File: src/rtl/fetch_redirect_ctrl_if.sv
// Redirect request / PC control bundle between the pipeline and the fetch redirect controller.
// No latency of its own; plain wires.
// No backpressure here; imem_ready and hazard_stall travel in-band as stall qualifiers.
interface fetch_redirect_ctrl_if #(
    parameter int CNT_W = 16
);
    logic             imem_ready;
    logic             hazard_stall;
    logic             trap_req;
    logic [31:0]      trap_vector;
    logic             mret_req;
    logic [31:0]      mepc;
    logic             br_taken;
    logic [31:0]      br_target;
    logic             jal_en;
    logic [31:0]      jal_target;
    logic             jump_en;
    logic [31:0]      jump_address;
    logic             pc_stall;
    logic             flush_if;
    logic             flush_id;
    logic             flush_ex;
    logic             misalign_trap;
    logic [CNT_W-1:0] redirect_cnt;

    // Requester side: pipeline, CSR logic and imem status drive it; it observes PC control.
    modport master (
        output imem_ready, hazard_stall, trap_req, trap_vector, mret_req, mepc,
               br_taken, br_target, jal_en, jal_target,
        input  jump_en, jump_address, pc_stall, flush_if, flush_id, flush_ex,
               misalign_trap, redirect_cnt
    );

    // Controller side.
    modport slave (
        input  imem_ready, hazard_stall, trap_req, trap_vector, mret_req, mepc,
               br_taken, br_target, jal_en, jal_target,
        output jump_en, jump_address, pc_stall, flush_if, flush_id, flush_ex,
               misalign_trap, redirect_cnt
    );
endinterface

File: src/rtl/fetch_redirect_ctrl.sv
// Merges trap/mret/branch/jal redirects by priority and drives PC jump/stall plus pipeline flushes.
// Latency: redirect appears on jump_en/jump_address the same cycle; traps redirect after TRAP_DRAIN frozen cycles.
// Backpressure: a redirect arriving while fetch cannot advance is held in HOLD until imem_ready and no hazard.
module fetch_redirect_ctrl #(
    parameter int TRAP_DRAIN = 2,
    parameter int CNT_W      = 16
) (
    input  logic                  clk,
    input  logic                  reset,
    fetch_redirect_ctrl_if.slave  ctrl_io
);
    localparam int DW = (TRAP_DRAIN < 2) ? 1 : $clog2(TRAP_DRAIN + 1);

    // Priority ranks; a pending trap outranks every non-trap request.
    localparam logic [1:0] PRI_JAL  = 2'd0;
    localparam logic [1:0] PRI_BR   = 2'd1;
    localparam logic [1:0] PRI_MRET = 2'd2;
    localparam logic [1:0] PRI_TRAP = 2'd3;

    typedef enum logic [1:0] {RUN, HOLD, DRAIN} state_t;

    state_t           state_q;
    logic [31:0]      pend_q;
    logic [1:0]       pend_pri_q;
    logic [DW-1:0]    drain_q;
    logic [CNT_W-1:0] cnt_q, cnt_d;

    logic        req_vld, req_mis, acc_raw, acc_redir, take_trap, fetch_go, jump_en_c;
    logic [1:0]  req_pri;
    logic [31:0] req_tgt;

    // Pick the highest-priority non-trap request and decide whether it is taken this cycle.
    always_comb begin
        req_vld = 1'b0;
        req_pri = PRI_JAL;
        req_tgt = '0;
        if (ctrl_io.mret_req) begin
            req_vld = 1'b1;
            req_pri = PRI_MRET;
            req_tgt = ctrl_io.mepc;
        end else if (ctrl_io.br_taken) begin
            req_vld = 1'b1;
            req_pri = PRI_BR;
            req_tgt = ctrl_io.br_target;
        end else if (ctrl_io.jal_en) begin
            req_vld = 1'b1;
            req_pri = PRI_JAL;
            req_tgt = ctrl_io.jal_target;
        end
        // Only branch/jal targets are alignment-checked; mepc is trusted.
        req_mis   = req_vld && (req_pri <= PRI_BR) && (req_tgt[1:0] != 2'b00);
        // In HOLD, a lower-rank request is a wrong-path leftover and is ignored.
        acc_raw   = req_vld && !ctrl_io.trap_req && (state_q != DRAIN) &&
                    ((state_q == RUN) || (req_pri >= pend_pri_q));
        acc_redir = acc_raw && !req_mis;
        take_trap = ctrl_io.trap_req || (acc_raw && req_mis);
        fetch_go  = ctrl_io.imem_ready && !ctrl_io.hazard_stall && (state_q != DRAIN);
        jump_en_c = !take_trap && (acc_redir || (state_q == HOLD));
    end

    // PC control and flush outputs; everything is forced quiet while reset is asserted.
    always_comb begin
        ctrl_io.jump_en       = 1'b0;
        ctrl_io.jump_address  = '0;
        ctrl_io.pc_stall      = 1'b0;
        ctrl_io.flush_if      = 1'b0;
        ctrl_io.flush_id      = 1'b0;
        ctrl_io.flush_ex      = 1'b0;
        ctrl_io.misalign_trap = 1'b0;
        ctrl_io.redirect_cnt  = '0;
        if (!reset) begin
            ctrl_io.jump_en       = jump_en_c;
            if (jump_en_c)
                ctrl_io.jump_address = acc_redir ? req_tgt : pend_q;
            ctrl_io.pc_stall      = !fetch_go;
            ctrl_io.flush_if      = (state_q == DRAIN) || take_trap || acc_redir;
            ctrl_io.flush_id      = (state_q == DRAIN) || take_trap || (acc_redir && req_pri >= PRI_BR);
            ctrl_io.flush_ex      = (state_q == DRAIN) || take_trap;
            ctrl_io.misalign_trap = acc_raw && req_mis;
            ctrl_io.redirect_cnt  = cnt_q;
        end
    end

    // Saturating count of redirects actually consumed by the PC.
    always_comb begin
        cnt_d = cnt_q;
        if (jump_en_c && fetch_go && !(&cnt_q))
            cnt_d = cnt_q + CNT_W'(1);
    end

    // Sequencer: RUN / HOLD pending redirect / DRAIN before trap entry.
    always_ff @(posedge clk) begin
        if (reset) begin
            state_q    <= RUN;
            pend_q     <= '0;
            pend_pri_q <= PRI_JAL;
            drain_q    <= '0;
            cnt_q      <= '0;
        end else begin
            cnt_q <= cnt_d;
            if (take_trap) begin
                // Trap discards any pending redirect and (re)starts the drain.
                state_q    <= DRAIN;
                pend_q     <= ctrl_io.trap_vector;
                pend_pri_q <= PRI_TRAP;
                drain_q    <= DW'(TRAP_DRAIN);
            end else begin
                case (state_q)
                    RUN: begin
                        if (acc_redir && !fetch_go) begin
                            state_q    <= HOLD;
                            pend_q     <= req_tgt;
                            pend_pri_q <= req_pri;
                        end
                    end
                    HOLD: begin
                        if (acc_redir) begin
                            pend_q     <= req_tgt;
                            pend_pri_q <= req_pri;
                        end
                        if (fetch_go)
                            state_q <= RUN;
                    end
                    DRAIN: begin
                        if (drain_q <= DW'(1)) begin
                            state_q <= HOLD;
                            drain_q <= '0;
                        end else begin
                            drain_q <= drain_q - DW'(1);
                        end
                    end
                    default: state_q <= RUN;
                endcase
            end
        end
    end
endmodule

File: src/flat_wrapper.sv
// flat-port wrapper written by rule: the top's interface ports become plain ports
module fetch_redirect_ctrl_flat 
#(
    parameter int TRAP_DRAIN = 2,
    parameter int CNT_W      = 16
)
  (clk, reset, ctrl_io_imem_ready, ctrl_io_hazard_stall, ctrl_io_trap_req, ctrl_io_trap_vector, ctrl_io_mret_req, ctrl_io_mepc, ctrl_io_br_taken, ctrl_io_br_target, ctrl_io_jal_en, ctrl_io_jal_target, ctrl_io_jump_en, ctrl_io_jump_address, ctrl_io_pc_stall, ctrl_io_flush_if, ctrl_io_flush_id, ctrl_io_flush_ex, ctrl_io_misalign_trap, ctrl_io_redirect_cnt);
  fetch_redirect_ctrl_if #(.CNT_W(CNT_W)) ctrl_io_i ();
  input  logic clk;
  input  logic reset;
  input wire logic [$bits(ctrl_io_i.imem_ready)-1:0] ctrl_io_imem_ready;
  input wire logic [$bits(ctrl_io_i.hazard_stall)-1:0] ctrl_io_hazard_stall;
  input wire logic [$bits(ctrl_io_i.trap_req)-1:0] ctrl_io_trap_req;
  input wire logic [$bits(ctrl_io_i.trap_vector)-1:0] ctrl_io_trap_vector;
  input wire logic [$bits(ctrl_io_i.mret_req)-1:0] ctrl_io_mret_req;
  input wire logic [$bits(ctrl_io_i.mepc)-1:0] ctrl_io_mepc;
  input wire logic [$bits(ctrl_io_i.br_taken)-1:0] ctrl_io_br_taken;
  input wire logic [$bits(ctrl_io_i.br_target)-1:0] ctrl_io_br_target;
  input wire logic [$bits(ctrl_io_i.jal_en)-1:0] ctrl_io_jal_en;
  input wire logic [$bits(ctrl_io_i.jal_target)-1:0] ctrl_io_jal_target;
  output wire logic [$bits(ctrl_io_i.jump_en)-1:0] ctrl_io_jump_en;
  output wire logic [$bits(ctrl_io_i.jump_address)-1:0] ctrl_io_jump_address;
  output wire logic [$bits(ctrl_io_i.pc_stall)-1:0] ctrl_io_pc_stall;
  output wire logic [$bits(ctrl_io_i.flush_if)-1:0] ctrl_io_flush_if;
  output wire logic [$bits(ctrl_io_i.flush_id)-1:0] ctrl_io_flush_id;
  output wire logic [$bits(ctrl_io_i.flush_ex)-1:0] ctrl_io_flush_ex;
  output wire logic [$bits(ctrl_io_i.misalign_trap)-1:0] ctrl_io_misalign_trap;
  output wire logic [$bits(ctrl_io_i.redirect_cnt)-1:0] ctrl_io_redirect_cnt;
  assign ctrl_io_i.imem_ready = ctrl_io_imem_ready;
  assign ctrl_io_i.hazard_stall = ctrl_io_hazard_stall;
  assign ctrl_io_i.trap_req = ctrl_io_trap_req;
  assign ctrl_io_i.trap_vector = ctrl_io_trap_vector;
  assign ctrl_io_i.mret_req = ctrl_io_mret_req;
  assign ctrl_io_i.mepc = ctrl_io_mepc;
  assign ctrl_io_i.br_taken = ctrl_io_br_taken;
  assign ctrl_io_i.br_target = ctrl_io_br_target;
  assign ctrl_io_i.jal_en = ctrl_io_jal_en;
  assign ctrl_io_i.jal_target = ctrl_io_jal_target;
  assign ctrl_io_jump_en = ctrl_io_i.jump_en;
  assign ctrl_io_jump_address = ctrl_io_i.jump_address;
  assign ctrl_io_pc_stall = ctrl_io_i.pc_stall;
  assign ctrl_io_flush_if = ctrl_io_i.flush_if;
  assign ctrl_io_flush_id = ctrl_io_i.flush_id;
  assign ctrl_io_flush_ex = ctrl_io_i.flush_ex;
  assign ctrl_io_misalign_trap = ctrl_io_i.misalign_trap;
  assign ctrl_io_redirect_cnt = ctrl_io_i.redirect_cnt;
  fetch_redirect_ctrl #(.TRAP_DRAIN(TRAP_DRAIN), .CNT_W(CNT_W)) u_core (.clk(clk), .reset(reset), .ctrl_io(ctrl_io_i));
endmodule
File: config.mk
export PLATFORM = ihp-sg13g2
export DESIGN_NAME = fetch_redirect_ctrl_flat
export DESIGN_NICKNAME = d
export VERILOG_FILES = /design/src/rtl/fetch_redirect_ctrl_if.sv /design/src/rtl/fetch_redirect_ctrl.sv /design/src/flat_wrapper.sv
export SDC_FILE = /design/constraint.sdc
export NUM_CORES = 1
export LEC_CHECK = 0
export BUFFER_PORTS_ARGS = -buffer_cell sg13g2_buf_4
export CAP_MARGIN = 10
export CORE_UTILIZATION = 50
export CTS_CLUSTER_DIAMETER = 50
export DETAILED_ROUTE_END_ITERATION = 16
export GPL_TIMING_DRIVEN = 0
export PLACE_DENSITY = 0.82
export SYNTH_ARGS = -nofsm -noshare
export SYNTH_HDL_FRONTEND = slang
export SYNTH_SLANG_ARGS = --single-unit
File: constraint.sdc
create_clock -name clk -period 1.9 [get_ports clk]
set_input_delay 0.38 -clock clk [delete_from_list [all_inputs] [get_ports clk]]
set_output_delay 0.38 -clock clk [all_outputs]
set_load 0.03 [all_outputs]
**Yosys cells after proc, flatten, opt, wreduce, memory -nomap -nowiden**

Cells that the tools add are included.

- Add/sub/neg operators: 2
- Order comparisons: 4
- Eq/ne operators: 10
- Mux-type cells: 33
- Reductions and logical operators: 36

Operators with widths:

| kind | count |
|---|---|
| 2-to-1 mux 32 bit | 8 |
| case mux 32 bit (2 select lines) | 1 |
| 2-to-1 mux 2 bit | 11 |
| adder 16 x 1 -> 16 bit (second input constant) | 1 |
| 2-to-1 mux 16 bit | 1 |
| AND reduction 16 bit | 1 |
| logical AND 1 bit | 14 |
| 2-to-1 mux 1 bit | 10 |
| AND reduction 3 bit | 3 |
| logical NOT 1 bit | 6 |
| logical OR 1 bit | 6 |
| inequality test 2 bit (second input constant) | 3 |
| inequality test 3 x 1 -> 1 bit (second input constant) | 2 |
| inequality test 3 x 2 -> 1 bit (second input constant) | 2 |
| case mux 2 bit (3 select lines) | 1 |
| <= comparator 2 x 1 -> 1 bit (second input constant) | 2 |
| case mux 2 bit (2 select lines) | 1 |
| nonzero test 2 bit | 2 |
| nonzero test 3 bit | 1 |
| == test 2 x 1 -> 1 bit (second input constant) | 1 |
| == test 2 bit (second input constant) | 1 |
| >= comparator 2 x 1 -> 1 bit (second input constant) | 1 |
| >= comparator 2 bit | 1 |
| logical NOT 2 bit | 1 |
| other kinds (4) | 4 |

- Register bits after elaboration: 54
- Input port bits: 136
- Output and inout port bits: 54
- Logic and storage cells: 92

**Logic depth before layout (Yosys ltp)**

Gate-level depths: netlist of the first run.

- Depth after elaboration: 12
- Gate-level depth with buffers: 10
- Mapped depth without buffers: 6

**Worst setup path before layout of the first run**

OpenSTA, ideal clock, no wires.

- Kind: input to output
- Start: input ctrl_io_br_taken
- End: output ctrl_io_jump_address[24]
- Arrival: 1.584 ns
- Required time: 1.520 ns
- Setup slack: -0.064 ns
- Cell stages on the path: 9
- Path buffers: 3
- Cells stage by stage: buf_8 -> or2_2 -> a21o_2 -> nand4_1 -> a221oi_1 -> nand2b_1 -> buf_2 -> buf_4 -> a21oi_1

- Word-level cells in the longest chain between the ends: 11
- Elaborated cells on any way between the ends: 25
- Classes of those cells: 2 x order compare; 9 x mux; 14 x reduce/logical

Ends and longest elaborated chain:

| element | RTL line | RTL |
|---|---|---|
| start: declaration | flat_wrapper.sv:17 | `input wire logic [$bits(ctrl_io_i.br_taken)-1:0] ctrl_io_br_taken;` |
| 2-to-1 mux 1 bit | fetch_redirect_ctrl.sv:41 | `end else if (ctrl_io.br_taken) begin` |
| 2-to-1 mux 2 bit / 2-to-1 mux 1 bit (equally long branches) | fetch_redirect_ctrl.sv:37 | `if (ctrl_io.mret_req) begin` |
| >= comparator 2 bit (tied with other cells) | fetch_redirect_ctrl.sv:54 | `((state_q == RUN) \|\| (req_pri >= pend_pri_q));` |
| logical OR 1 bit (tied with other cells) | fetch_redirect_ctrl.sv:54 |  |
| logical AND 1 bit, on equally long branches | fetch_redirect_ctrl.sv:53, fetch_redirect_ctrl.sv:51 |  |
| logical AND 1 bit / logical NOT 1 bit (equally long branches) | fetch_redirect_ctrl.sv:56, fetch_redirect_ctrl.sv:55 |  |
| logical OR 1 bit / logical AND 1 bit (equally long branches) | fetch_redirect_ctrl.sv:56, fetch_redirect_ctrl.sv:55 |  |
| logical NOT 1 bit / logical OR 1 bit (equally long branches) | fetch_redirect_ctrl.sv:58 | `jump_en_c = !take_trap && (acc_redir \|\| (state_q == HOLD));` |
| logical AND 1 bit | fetch_redirect_ctrl.sv:58 |  |
| 2-to-1 mux 32 bit (*) | fetch_redirect_ctrl.sv:73 | `if (jump_en_c)` |
| 2-to-1 mux 32 bit (*) | fetch_redirect_ctrl.sv:71 | `if (!reset) begin` |
| end: declaration | flat_wrapper.sv:22 | `output wire logic [$bits(ctrl_io_i.jump_address)-1:0] ctrl_io_jump_address;` |

Every way passes the cells marked *; elsewhere a longest branch is shown, timed or not.

**Worst setup path after layout of the first run**

- Start: input ctrl_io_jal_target[1]
- End: output ctrl_io_jump_address[15]

- Word-level cells in the longest chain between the ends: 11
- Elaborated cells on any way between the ends: 15
- Classes of those cells: 6 x mux; 9 x reduce/logical

Ends and longest elaborated chain:

| element | RTL line | RTL |
|---|---|---|
| start: declaration | flat_wrapper.sv:20 | `input wire logic [$bits(ctrl_io_i.jal_target)-1:0] ctrl_io_jal_target;` |
| 2-to-1 mux 32 bit (*) | fetch_redirect_ctrl.sv:45 | `end else if (ctrl_io.jal_en) begin` |
| 2-to-1 mux 32 bit (*) | fetch_redirect_ctrl.sv:41 |  |
| 2-to-1 mux 32 bit (*) | fetch_redirect_ctrl.sv:37 |  |
| nonzero test 2 bit (*) | fetch_redirect_ctrl.sv:51 | `req_mis = req_vld && (req_pri <= PRI_BR) && (req_tgt[1:0] != 2'b00);` |
| logical AND 1 bit (*) | fetch_redirect_ctrl.sv:51 |  |
| logical AND 1 bit / logical NOT 1 bit (equally long branches) | fetch_redirect_ctrl.sv:56, fetch_redirect_ctrl.sv:55 |  |
| logical OR 1 bit / logical AND 1 bit (equally long branches) | fetch_redirect_ctrl.sv:56, fetch_redirect_ctrl.sv:55 |  |
| logical NOT 1 bit / logical OR 1 bit (equally long branches) | fetch_redirect_ctrl.sv:58 |  |
| logical AND 1 bit | fetch_redirect_ctrl.sv:58 |  |
| 2-to-1 mux 32 bit (*) | fetch_redirect_ctrl.sv:73 |  |
| 2-to-1 mux 32 bit (*) | fetch_redirect_ctrl.sv:71 |  |

Marks and branches as above.

==> results of run 1 <==
[area by class of cell]
type	count	area (um2)	share of cell area [%]
plain buffers	47	610	5.02
clock buffers	9	131	1.08
clock inverters	2	10.9	0.0897
inverters	12	68.9	0.568
multi-input cells	424	4260	35.1
flip-flops and latches	54	2650	21.8
tie cells	54	392	3.23
repair buffers	277	4020	33.1
[registers in the layout, indices dropped and copies added (netlist names)]
name               flops
u_core.drain_q         2
u_core.state_q         2
u_core.cnt_q          16
u_core.pend_q         32
u_core.pend_pri_q      2
[layer usage]
layer | vias to the layer above | track usage (%)
Metal4 | 6 | 2.44
Metal3 | 494 | 21.4
Metal2 | 2694 | 39.3
Metal5 | - | 0
Metal1 | 2577 | -
[report_power, final]
part           total [mW]  switching, mW  internal, mW
clock               0.447          0.268         0.179
combinational       0.721          0.357         0.364
sequential           1.64         0.0264          1.61
[worst max-delay path, stage by stage]
cell and delay, ns:
buf_4 0.06, o21ai_1 0.14, a221oi_1 0.14, buf_2 0.12, buf_4 0.08, a221oi_1 0.20
nand2b_1 0.14, buf_8 0.13, buf_16 0.08, buf_16 0.08, a21oi_2 0.09, buf_8 0.10
[worst paths after layout]
path,from,to,cells after the start
hold reg to reg,u_core.pend_q[1],u_core.pend_q[1],2
setup / recovery,ctrl_io_jal_target[1],ctrl_io_jump_address[15],12
hold / removal,u_core.pend_q[1],u_core.pend_q[1],2
setup reg to reg,u_core.pend_pri_q[1],u_core.cnt_q[13],16
[cells in the mapped netlist]
cell type and number:
nand2_1 132, a22oi_1 64, dfrbpq_1 54, a21oi_1 47
buf_1 39, o21ai_1 36, nand3b_1 31, nor2_1 23
nor2b_1 17, mux2_1 13, and2_1 12, inv_1 12
nand3_1 11, and4_1 7, buf_2 7, a221oi_1 5
nand4_1 5, nor3_1 4, a21o_1 3, and3_1 3
buf_4 3, buf_8 3, nand2b_1 3, or2_1 3
a21o_2 1, nand2b_2 1, nor4_1 1, nor4_2 1
or2_2 1, tiehi 1
[cells in the final DEF (no fill, tap or decap), drive strengths merged]
cell,count
and4,7
inv,14
dfrbpq,54
a21oi,47
nand2b,4
mux2,13
or2,4
nand2,132
a221oi,5
o21ai,36
nand3b,31
nand4,5
nor2,23
nor2b,17
and3,3
tiehi,54
nor4,2
a22oi,64
nand3,11
a21o,4
nor3,4
buf,333
and2,12
[metrics by stage]
stage	utilization [%]	worst slack (ns)	TNS, ns
after global placement	73.5	-0.329	-10.23
after CTS	85.1	-0.0957	-2.60
final	86.7	-0.235	-7.02
after detailed placement	75.7	-0.737	-29.29
after floorplan	-	-0.0635	-1.82
after global routing	86.7	-0.281	-8.75
[timing repair]
item / 4_1_cts / 5_1_grt
hold buffers: 0 / 0
endpoints found under the setup margin: 43 / 84
pin swaps: 15 / 12
gates resized for setup: 117 / 43
setup buffers: 52 / 18
[kinds of logic after synthesis]
kind of cell | after synthesis | synth area share, %
other | 1 | 0.101
multiplexers | 13 | 3.27
AO/OA/AOI/OAI | 156 | 21.8
flip-flops | 54 | 36.7
AND/OR/NAND/NOR | 255 | 30.8
buffers and inverters | 64 | 7.30
==> results.txt, run 1 <==
----------------------------------------------------
[Routing]
  Routed Wire Length ... approximately 28000 um
  Residual antenna-violating net count after detailed routing ... 0
  Max Used Layer ... Metal5
  Number of design-rule violations left by the first detailed-router iteration ... between 500 and 600
  Wire per inst ... 31.7 um
  Sum of routed wire segments on Metal2 ... 13300 um
  Ratio of routed vias to standard cells ... around 6.6
  Metal4 routed WL ... ~3400 um
  DR vias ... 5771
  Count of unresolved DRC violations after routing ... 0
  First drt pass iteration count ... 5
  Metal3 wire length ... 11200 um

[Global routing]
  Largest net degree at the start of global routing ... 9
  Tot GR Track Use ... 15.2%
  Via count of the first global-routing pass ... 5492
  Wire length of the first global-routing pass ... 40600 um
  Antenna violations before repair ... 0
  GRT overflow ... 0

[Layout]
  Layout Nets ... 1015
  Share of cells above drive strength 1 ... 33.8%
  Layout Area Growth over Synthesis ... 68.3%
  Number of inserted diodes ... 0
  Post-Layout Cell Count ... 879
  # fillers ... 491
  Post-route cell area ... 12100 um2

[Yosys]
  Synthesized area divided by synthesized cell count ... 13.3 um2
  Number of standard cells after synthesis ... 543
  Post-synth cell types ... 30
  Top cell type by total area after synthesis ... dfrbpq_1
  Number of warnings issued by yosys ... 1
  Netlist area before placement ... roughly 7000 um2
  Register area share after synthesis ... 36.7%
  Register bit count reported by yosys ... 54
  Fraction of synthesized cell area taken by the top area cell type ... 36.7%
  Largest cells by area after synthesis ... dfrbpq_1, nand2_1, a22oi_1, a21oi_1, nand3b_1

[STA]
  Actual transition at the worst max-transition pin ... 0.363 ns
  RSZ-0062 raised after global routing ... yes
  Final-report max-slew violation count ... 0
  Setup-violating endpoint count in the final report ... 37
  Clock period minus final worst setup slack ... around 2.1 ns
  Final worst-path setup slack ... -0.235 ns
  Setup Skew ... 0.00982 ns
  Number of endpoints with negative hold slack in the final report ... 0
  Fmax ... around 470 MHz
  Worst hold slack ... about 0.31 ns
  Number of max-fanout violations in the final report ... 0
  Relative slew slack ... 85.5%
  Tcrit/Tclk final ... 112%

[Placement]
  Detailed Place HPWL ... 20500 um
  Placed instance count ... a little over 800
  IO Port Bufs ... 186
  RePlAce Congestion ... between 0.5 and 0.6
  Placed inst area ... 10600 um2

[Die]
  Horiz. Die Dim ... ~160 um
  I/O pin count ... 190
  Effective utilization at floorplan ... 51.5%
  Core Footprint ... 14000 um2
  Well Taps ... 0
  Die Span Y ... 155 um
  Die Footprint ... about 24000 um2
  Rows ... 31

[Critical path]
  Required time of the worst setup path ... roughly 1.5 ns
  Crit path DAT ... 1.75 ns
  Worst Path Class, Setup ... in -> out
  Worst Setup Start Kind ... primary input
  Worst-path maximum fanout ... 8
  Worst reg2reg setup slack ... 0.07 ns
  Type of destination of the critical path ... primary output

[Clock network]
  Clk buf depth ... 2
  Root buf cell ... buf_4
  CTS HTree Levels ... 3
  Number of clock sinks ... 54
  Clock tree from TritonCTS ... built
  Worst skew pair latency ... 0.24 ns
  TritonCTS Buffers ... 9
  Clk pin slew, worst setup/hold paths ... about 0.05 ns

[Flow run]
  Max Cap Viol ... 0

[Pwr]
  Leak ... 248 nW
  IR Drop Worst-Case VDD ... 0.00369 V
  Total Power ... ~2.8 mW
  Pwr Density ... approximately 230 nW/um2

[Outcome]
  Run status ... finished, violations left
  Violations in the final reports ... negative setup slack

[Min path]
  Worst hold path type ... reg -> reg

----------------------------------------------------
No activity file was read; power rests on OpenSTA's default activity.
==> run 2, diff against run 1 <==
--- a/config.mk
+++ b/config.mk
@@ -12,6 +12,7 @@
 export DETAILED_ROUTE_END_ITERATION = 16
 export GPL_TIMING_DRIVEN = 0
 export PLACE_DENSITY = 0.82
+export SKIP_LAST_GASP = 1
 export SYNTH_ARGS = -nofsm -noshare
 export SYNTH_HDL_FRONTEND = slang
 export SYNTH_SLANG_ARGS = --single-unit
==> constraint.sdc (replaced) <==
create_clock -name clk -period 2.02 [get_ports clk]
set_input_delay 0.404 -clock clk [delete_from_list [all_inputs] [get_ports clk]]
set_output_delay 0.404 -clock clk [all_outputs]
set_load 0.03 [all_outputs]
==> run 2 against run 1 <==
  * Critical path depth grew 2
  * Total power decreased by 5.5%
  * Non-clock buffer count did not move
  * Cell area down 0.48%
  * Final cell count stayed put
  * Global-route usage decreased by 0.30 points
  * Via count fell by 1.1%
  * The flow still finishes with violations (negative setup slack)
  * Clock-buffer cell count unchanged
  * Clock power down 4.7%
  * Combinational power down 4.9%
  * Wire length grew 2.3%
==> results.txt, run 2 (synthesis gave the netlist of run 1 again) <==
----------------------------------------------------
[Layout]
  Leading cell types in the layout, fill and taps excluded ... buf_4, nand2_1, buf_1
  Post-Layout Cell Count ... 879
  Most common cell after layout, fill and taps aside ... buf_4
  Post-route cell area ... 12100 um2
  Largest Register ... u_core.pend_q
  Share of cells above drive strength 1 ... roughly 33%
  Number of inserted diodes ... 0
  # fillers ... 492
  Registers with the most flip-flops ... u_core.pend_q x32, u_core.cnt_q x16
  Area used by multi-input combinational logic ... approximately 4200 um2
  Flip-flop count of the largest register after layout ... 32
  Register Area ... ~2600 um2
  Layout Area Growth over Synthesis ... 67.5%
  Layout Nets ... 1015

[Clock network]
  Number of clock sinks ... 54
  Clk buf depth ... 2
  Clk pin slew, worst setup/hold paths ... 0.06 ns
  Worst skew pair latency ... 0.25 ns
  TritonCTS Buffers ... 9
  Clock tree from TritonCTS ... built
  Quantity of hold-fixing buffers added after cts ... 0
  Root buf cell ... buf_4
  CTS HTree Levels ... 3

[Die]
  Rows ... 31
  Horiz. Die Dim ... 155 um
  Die Span Y ... 155 um
  Core Footprint ... 14000 um2
  Well Taps ... 0
  Effective utilization at floorplan ... 51.5%
  Die Footprint ... 24100 um2
  I/O pin count ... 190

[Critical path]
  Required time of the worst setup path ... 1.62 ns
  Type of destination of the critical path ... primary output
  Worst reg2reg setup slack ... 0.11 ns
  Worst Path Class, Setup ... in -> out
  Length in cells of the worst reg-to-reg path ... 14
  Worst Setup Start Kind ... primary input
  Launching instance or port of the critical path ... ctrl_io_br_taken
  RR Startpoint ... u_core.state_q[0]
  R2r endpoint ... u_core.pend_q[4]
  Worst-path maximum fanout ... 8
  Crit path DAT ... 1.86 ns
  Worst Setup EP ... ctrl_io_jump_address[26]

[Routing]
  Max Used Layer ... Metal5
  Metal3 wire length ... about 11000 um
  Number of design-rule violations left by the first detailed-router iteration ... roughly 570
  Ratio of routed vias to standard cells ... 6.49
  First drt pass iteration count ... 7
  Count of unresolved DRC violations after routing ... 0
  Sum of routed wire segments on Metal2 ... 13400 um
  Metal4 routed WL ... 4100 um
  Residual antenna-violating net count after detailed routing ... 0
  Routed Wire Length ... 28500 um
  Wire per inst ... 32.5 um
  DR vias ... 5707

[Placement]
  Placed instance count ... 824
  RePlAce Congestion ... 0.529
  Placed inst area ... 10600 um2
  Detailed Place HPWL ... 20200 um
  IO Port Bufs ... 186

[STA]
  Setup Skew ... 0.00698 ns
  RSZ-0062 raised after global routing ... yes
  Setup-violating endpoint count in the final report ... 36
  Final-report max-slew violation count ... 0
  Relative slew slack ... between 80% and 90%
  Number of endpoints with negative hold slack in the final report ... 0
  Actual transition at the worst max-transition pin ... approximately 0.32 ns
  Sum Neg Setup Slack ... -7.29 ns
  Number of max-fanout violations in the final report ... 0
  Fmax ... around 440 MHz
  Tcrit/Tclk final ... 112%
  Final worst-path setup slack ... -0.248 ns
  Clock period minus final worst setup slack ... 2.27 ns

[Global routing]
  Tot GR Track Use ... about 15%
  Wire length of the first global-routing pass ... 39800 um
  GRT overflow ... 0
  Antenna violations before repair ... 0
  Largest net degree at the start of global routing ... 9
  Via count of the first global-routing pass ... 5348

[Pwr]
  Pwr Density ... 219 nW/um2
  Internal cell power ... between 2 and 2.5 mW
  Total Power ... 2.65 mW
  Leak ... 251 nW
  Switching power ... 0.624 mW
  Proportion of power drawn by flip-flops and latches ... 58.1%
  IR Drop Worst-Case VDD ... between 0.002 and 0.003 V
  Clock network fraction of design power ... 16.1%
  Logic gate share of total power ... about a quarter
  Net switching fraction of the power ... 23.6%

[Min path]
  Worst hold path type ... reg -> reg

[Outcome]
  Violations in the final reports ... negative setup slack
  Run status ... finished, violations left

[Flow run]
  Max Cap Viol ... 0

----------------------------------------------------
## run 2: cell types whose count changed in the layout (fill, tap and decap cells not counted), moves of 2 or more
cell     delta
buf_2      -11
buf_1       +8
buf_8       +5
buf_16      -3
nand2_1     -3
nand2_2     +3
nor2b_1     +2
nor2b_2     -2
nor3_1      +2
nor3_2      -2
## run 2: worst min-delay path by stage
stage | from | to | depth (start not counted) | slack, ns
global route | u_core.pend_q[1] | u_core.pend_q[1] | 2 | 0.33
floorplan | u_core.cnt_q[8] | u_core.cnt_q[8] | 2 | 0.28
CTS | u_core.pend_q[1] | u_core.pend_q[1] | 2 | 0.31
global placement | u_core.pend_q[1] | u_core.pend_q[1] | 2 | 0.29
detailed placement | u_core.pend_q[1] | u_core.pend_q[1] | 2 | 0.30
finish | u_core.pend_q[1] | u_core.pend_q[1] | 2 | 0.32
## run 2: critical path, cell delays in order
cell and delay [ns]:
buf_16 0.06, buf_16 0.07, or2_2 0.15, buf_2 0.09, a21oi_2 0.10, nor2_2 0.06, a221oi_1 0.21, buf_1 0.12
nand2b_1 0.11, buf_8 0.12, buf_16 0.08, buf_16 0.08, a21oi_2 0.09, buf_8 0.10
## run 2: cell type report
type | instances | share of cell area [%]
plain buffers | 49 | 5.11
clock buffers | 9 | 1.08
clock inverters | 2 | 0.0901
inverters | 12 | 0.601
multi-input cells | 424 | 35.1
flip-flops and latches | 54 | 21.9
tie cells | 54 | 3.24
repair buffers | 275 | 32.8
## run 2: routing by layer
layer | global-route usage (%) | vias to the layer above
Metal1 | - | 2565
Metal2 | 39.3 | 2667
Metal3 | 20.3 | 471
Metal4 | 2.50 | 4
Metal5 | 0 | -
## run 2: timing repair
action / CTS / global route
gates resized for setup: 113 / 36
pin swaps: 13 / 11
setup buffers: 51 / 14
endpoints found under the setup margin: 36 / 82
## run 2: per-stage QoR
step                setup WS, ns  hold WS, ns  utilization (%)
floorplan                0.00850        0.280                -
global route              -0.291        0.331             86.3
global placement          -0.263        0.292             73.5
detailed placement        -0.657        0.300             75.7
CTS                      -0.0360        0.314             84.6
finish                    -0.248        0.315             86.3
## run 2: power by group through the flow
stage               clock network [mW]  logic [mW]  registers, mW
finish                           0.426       0.686           1.54
CTS                              0.423       0.613           1.54
detailed placement                   0       0.524           1.56
floorplan                            0       0.257           1.55
global route                     0.469       0.727           1.54
global placement                     0       0.485           1.55
==> run 3, diff against run 2 <==
--- a/config.mk
+++ b/config.mk
@@ -5,8 +5,10 @@
 export SDC_FILE = /design/constraint.sdc
 export NUM_CORES = 1
 export LEC_CHECK = 0
+export ABC_CLOCK_PERIOD_IN_PS = 2100
 export BUFFER_PORTS_ARGS = -buffer_cell sg13g2_buf_4
 export CAP_MARGIN = 10
+export CORE_ASPECT_RATIO = 0.75
 export CORE_UTILIZATION = 50
 export CTS_CLUSTER_DIAMETER = 50
 export DETAILED_ROUTE_END_ITERATION = 16
==> constraint.sdc (replaced) <==
create_clock -name clk -period 2.1 [get_ports clk]
set_input_delay 0.42 -clock clk [delete_from_list [all_inputs] [get_ports clk]]
set_output_delay 0.42 -clock clk [all_outputs]
set_load 0.03 [all_outputs]
==> run 3 against run 2 <==
  * The run still ends with negative setup slack unresolved
  * Die area is 0.37% higher
  * Critical path type unchanged
  * Worst hold slack better by 0.0097 ns
  * Total power is 5.2% lower
  * Non-clock buffer count is 19 lower
==> results.txt, run 3 (synthesis gave the netlist of run 1 again) <==
----------------------------------------------------
[Outcome]
  Run status ... finished, violations left
  Violations in the final reports ... negative setup slack

[STA]
  Actual transition at the worst max-transition pin ... 0.331 ns
  Relative slew slack ... around 87%
  Clock period minus final worst setup slack ... 2.24 ns
  Setup Skew ... 0.00856 ns
  Tcrit/Tclk final ... 107%
  Setup-violating endpoint count in the final report ... 33
  Sum Neg Setup Slack ... -3.06 ns
  Number of endpoints with negative hold slack in the final report ... 0
  Number of max-fanout violations in the final report ... 0
  Final-report max-slew violation count ... 0
  RSZ-0062 raised after global routing ... yes
  Fmax ... 447 MHz
  Final worst-path setup slack ... -0.139 ns

[Critical path]
  Worst path top cell family by delay ... buffers and inverters
  Delay of the slowest critical-path stage ... 0.22 ns
  Crit path DAT ... 1.82 ns
  Worst-path maximum fanout ... 8
  Buffering stage count on the worst path with inverters included ... 7
  Worst Path Class, Setup ... in -> out
  List of cells traversed by the critical path ... buf_8 > buf_2 > buf_8 > o21ai_1 > nor2_1 > a221oi_1 > nand2b_1 > buf_8 > buf_1 > buf_8 > a21oi_2 > buf_8
  Worst reg2reg setup slack ... 0.14 ns
  Type of destination of the critical path ... primary output
  Required time of the worst setup path ... 1.68 ns
  Cell mode on critical path ... buf_8
  Crit path max-delay cell type ... a221oi_1
  Worst Setup Start Kind ... primary input

[Routing]
  Wire per inst ... ~32 um
  First drt pass iteration count ... 5
  Number of design-rule violations left by the first detailed-router iteration ... 570
  Ratio of routed vias to standard cells ... 6.42
  DR vias ... 5520
  Routed Wire Length ... between 20000 and 30000 um
  Count of unresolved DRC violations after routing ... 0
  Residual antenna-violating net count after detailed routing ... 0

[Global routing]
  Largest net degree at the start of global routing ... 9
  GRT overflow ... 0
  Wire length of the first global-routing pass ... 38000 um
  Antenna violations before repair ... 0
  Tot GR Track Use ... 13.9%
  Via count of the first global-routing pass ... 5205

[Layout]
  Most common cell after layout, fill and taps aside ... buf_4
  Flip-flop count of the largest register after layout ... 32
  Number of inserted diodes ... 0
  Post-Layout Cell Count ... 860
  Leading cell types in the layout, fill and taps excluded ... buf_4, nand2_1, buf_1
  Layout Nets ... 996
  Layout Area Growth over Synthesis ... 63.8%
  Registers with the most flip-flops ... u_core.pend_q x32, u_core.cnt_q x16
  Share of cells above drive strength 1 ... 31.5%
  Largest Register ... u_core.pend_q

[Clock network]
  Number of clock sinks ... 54
  Worst skew pair latency ... 0.24 ns
  Clk buf depth ... 2
  CTS HTree Levels ... 3
  TritonCTS Buffers ... 9
  Clk pin slew, worst setup/hold paths ... 0.05 ns
  Clock tree from TritonCTS ... built
  Root buf cell ... buf_4

[Die]
  Die Span Y ... 139 um
  Rows ... 27
  Effective utilization at floorplan ... 51.1%
  Core Footprint ... 14100 um2
  I/O pin count ... 190
  Well Taps ... 0
  Die Footprint ... 24100 um2
  Horiz. Die Dim ... 174 um

[Placement]
  Detailed Place HPWL ... about 21000 um
  Pre-CTS setup slack ... -0.655 ns
  IO Port Bufs ... roughly 190
  Placed instance count ... 824
  RePlAce Congestion ... 0.596

[Pwr]
  IR Drop Worst-Case VDD ... around 0.0036 V
  Total Power ... 2.51 mW
  Leak ... approximately 270 nW
  Pwr Density ... 213 nW/um2

[Flow run]
  Max Cap Viol ... 0

[Min path]
  Worst hold path type ... reg -> reg

----------------------------------------------------
run 3: area by class of cell:
type	instances	area, um2
clock inverters	2	10.9
plain buffers	49	559
flip-flops and latches	54	2650
repair buffers	256	3790
inverters	12	67.1
fillers	513	2300
clock buffers	9	131
tie cells	54	392
multi-input cells	424	4220
run 3: timing repair:
| action | 4_1_cts | 5_1_grt |
|---|---|---|
| setup buffers | 15 | 13 |
| hold buffers | 0 | 0 |
| pin swaps | 6 | 11 |
| endpoints found under the setup margin | 36 | 36 |
| gates resized for setup | 83 | 45 |
run 3: power by group:
| group | switching, mW | total (mW) | internal [mW] |
|---|---|---|---|
| Clock | 0.241 | 0.402 | 0.162 |
| Sequential | 0.0238 | 1.48 | 1.46 |
| Combinational | 0.315 | 0.628 | 0.313 |
| Total | 0.579 | 2.51 | 1.93 |
run 3: worst paths after layout:
| path | endpoint | cells after the start | startpoint |
|---|---|---|---|
| worst max-delay path | ctrl_io_jump_address[2] | 12 | ctrl_io_mret_req |
| worst min-delay path | u_core.pend_q[0] | 2 | u_core.pend_q[0] |
| worst max register to register | u_core.pend_q[29] | 13 | u_core.state_q[0] |
| worst min register to register | u_core.pend_q[0] | 2 | u_core.pend_q[0] |
run 3: routing by layer:
metal	routed length [um]	global-route usage, %	share of wire [%]
Metal5	24	0	0.087
Metal4	2990	0.911	11
Metal3	11800	21.5	43
Metal2	12700	35.1	46
run 3: worst register-to-register path, stage delays in order (launching register included):
cell,delay [ns]
dfrbpq_2,0.23
nand2b_2,0.12
o21ai_1,0.13
buf_1,0.11
nor4_2,0.14
buf_2,0.14
buf_1,0.07
buf_1,0.10
and2_1,0.10
buf_1,0.14
buf_2,0.13
buf_1,0.20
nand3b_1,0.14
nand2_1,0.06
run 3: per-stage QoR:
stage               hold WS (ns)  utilization [%]  area (um2)
finish                     0.325             83.7       11800
CTS                        0.320             81.1       11400
floorplan                  0.280                -        7600
detailed placement         0.305             75.2       10600
global placement           0.302             73.0       10300
global route               0.341             83.7       11800
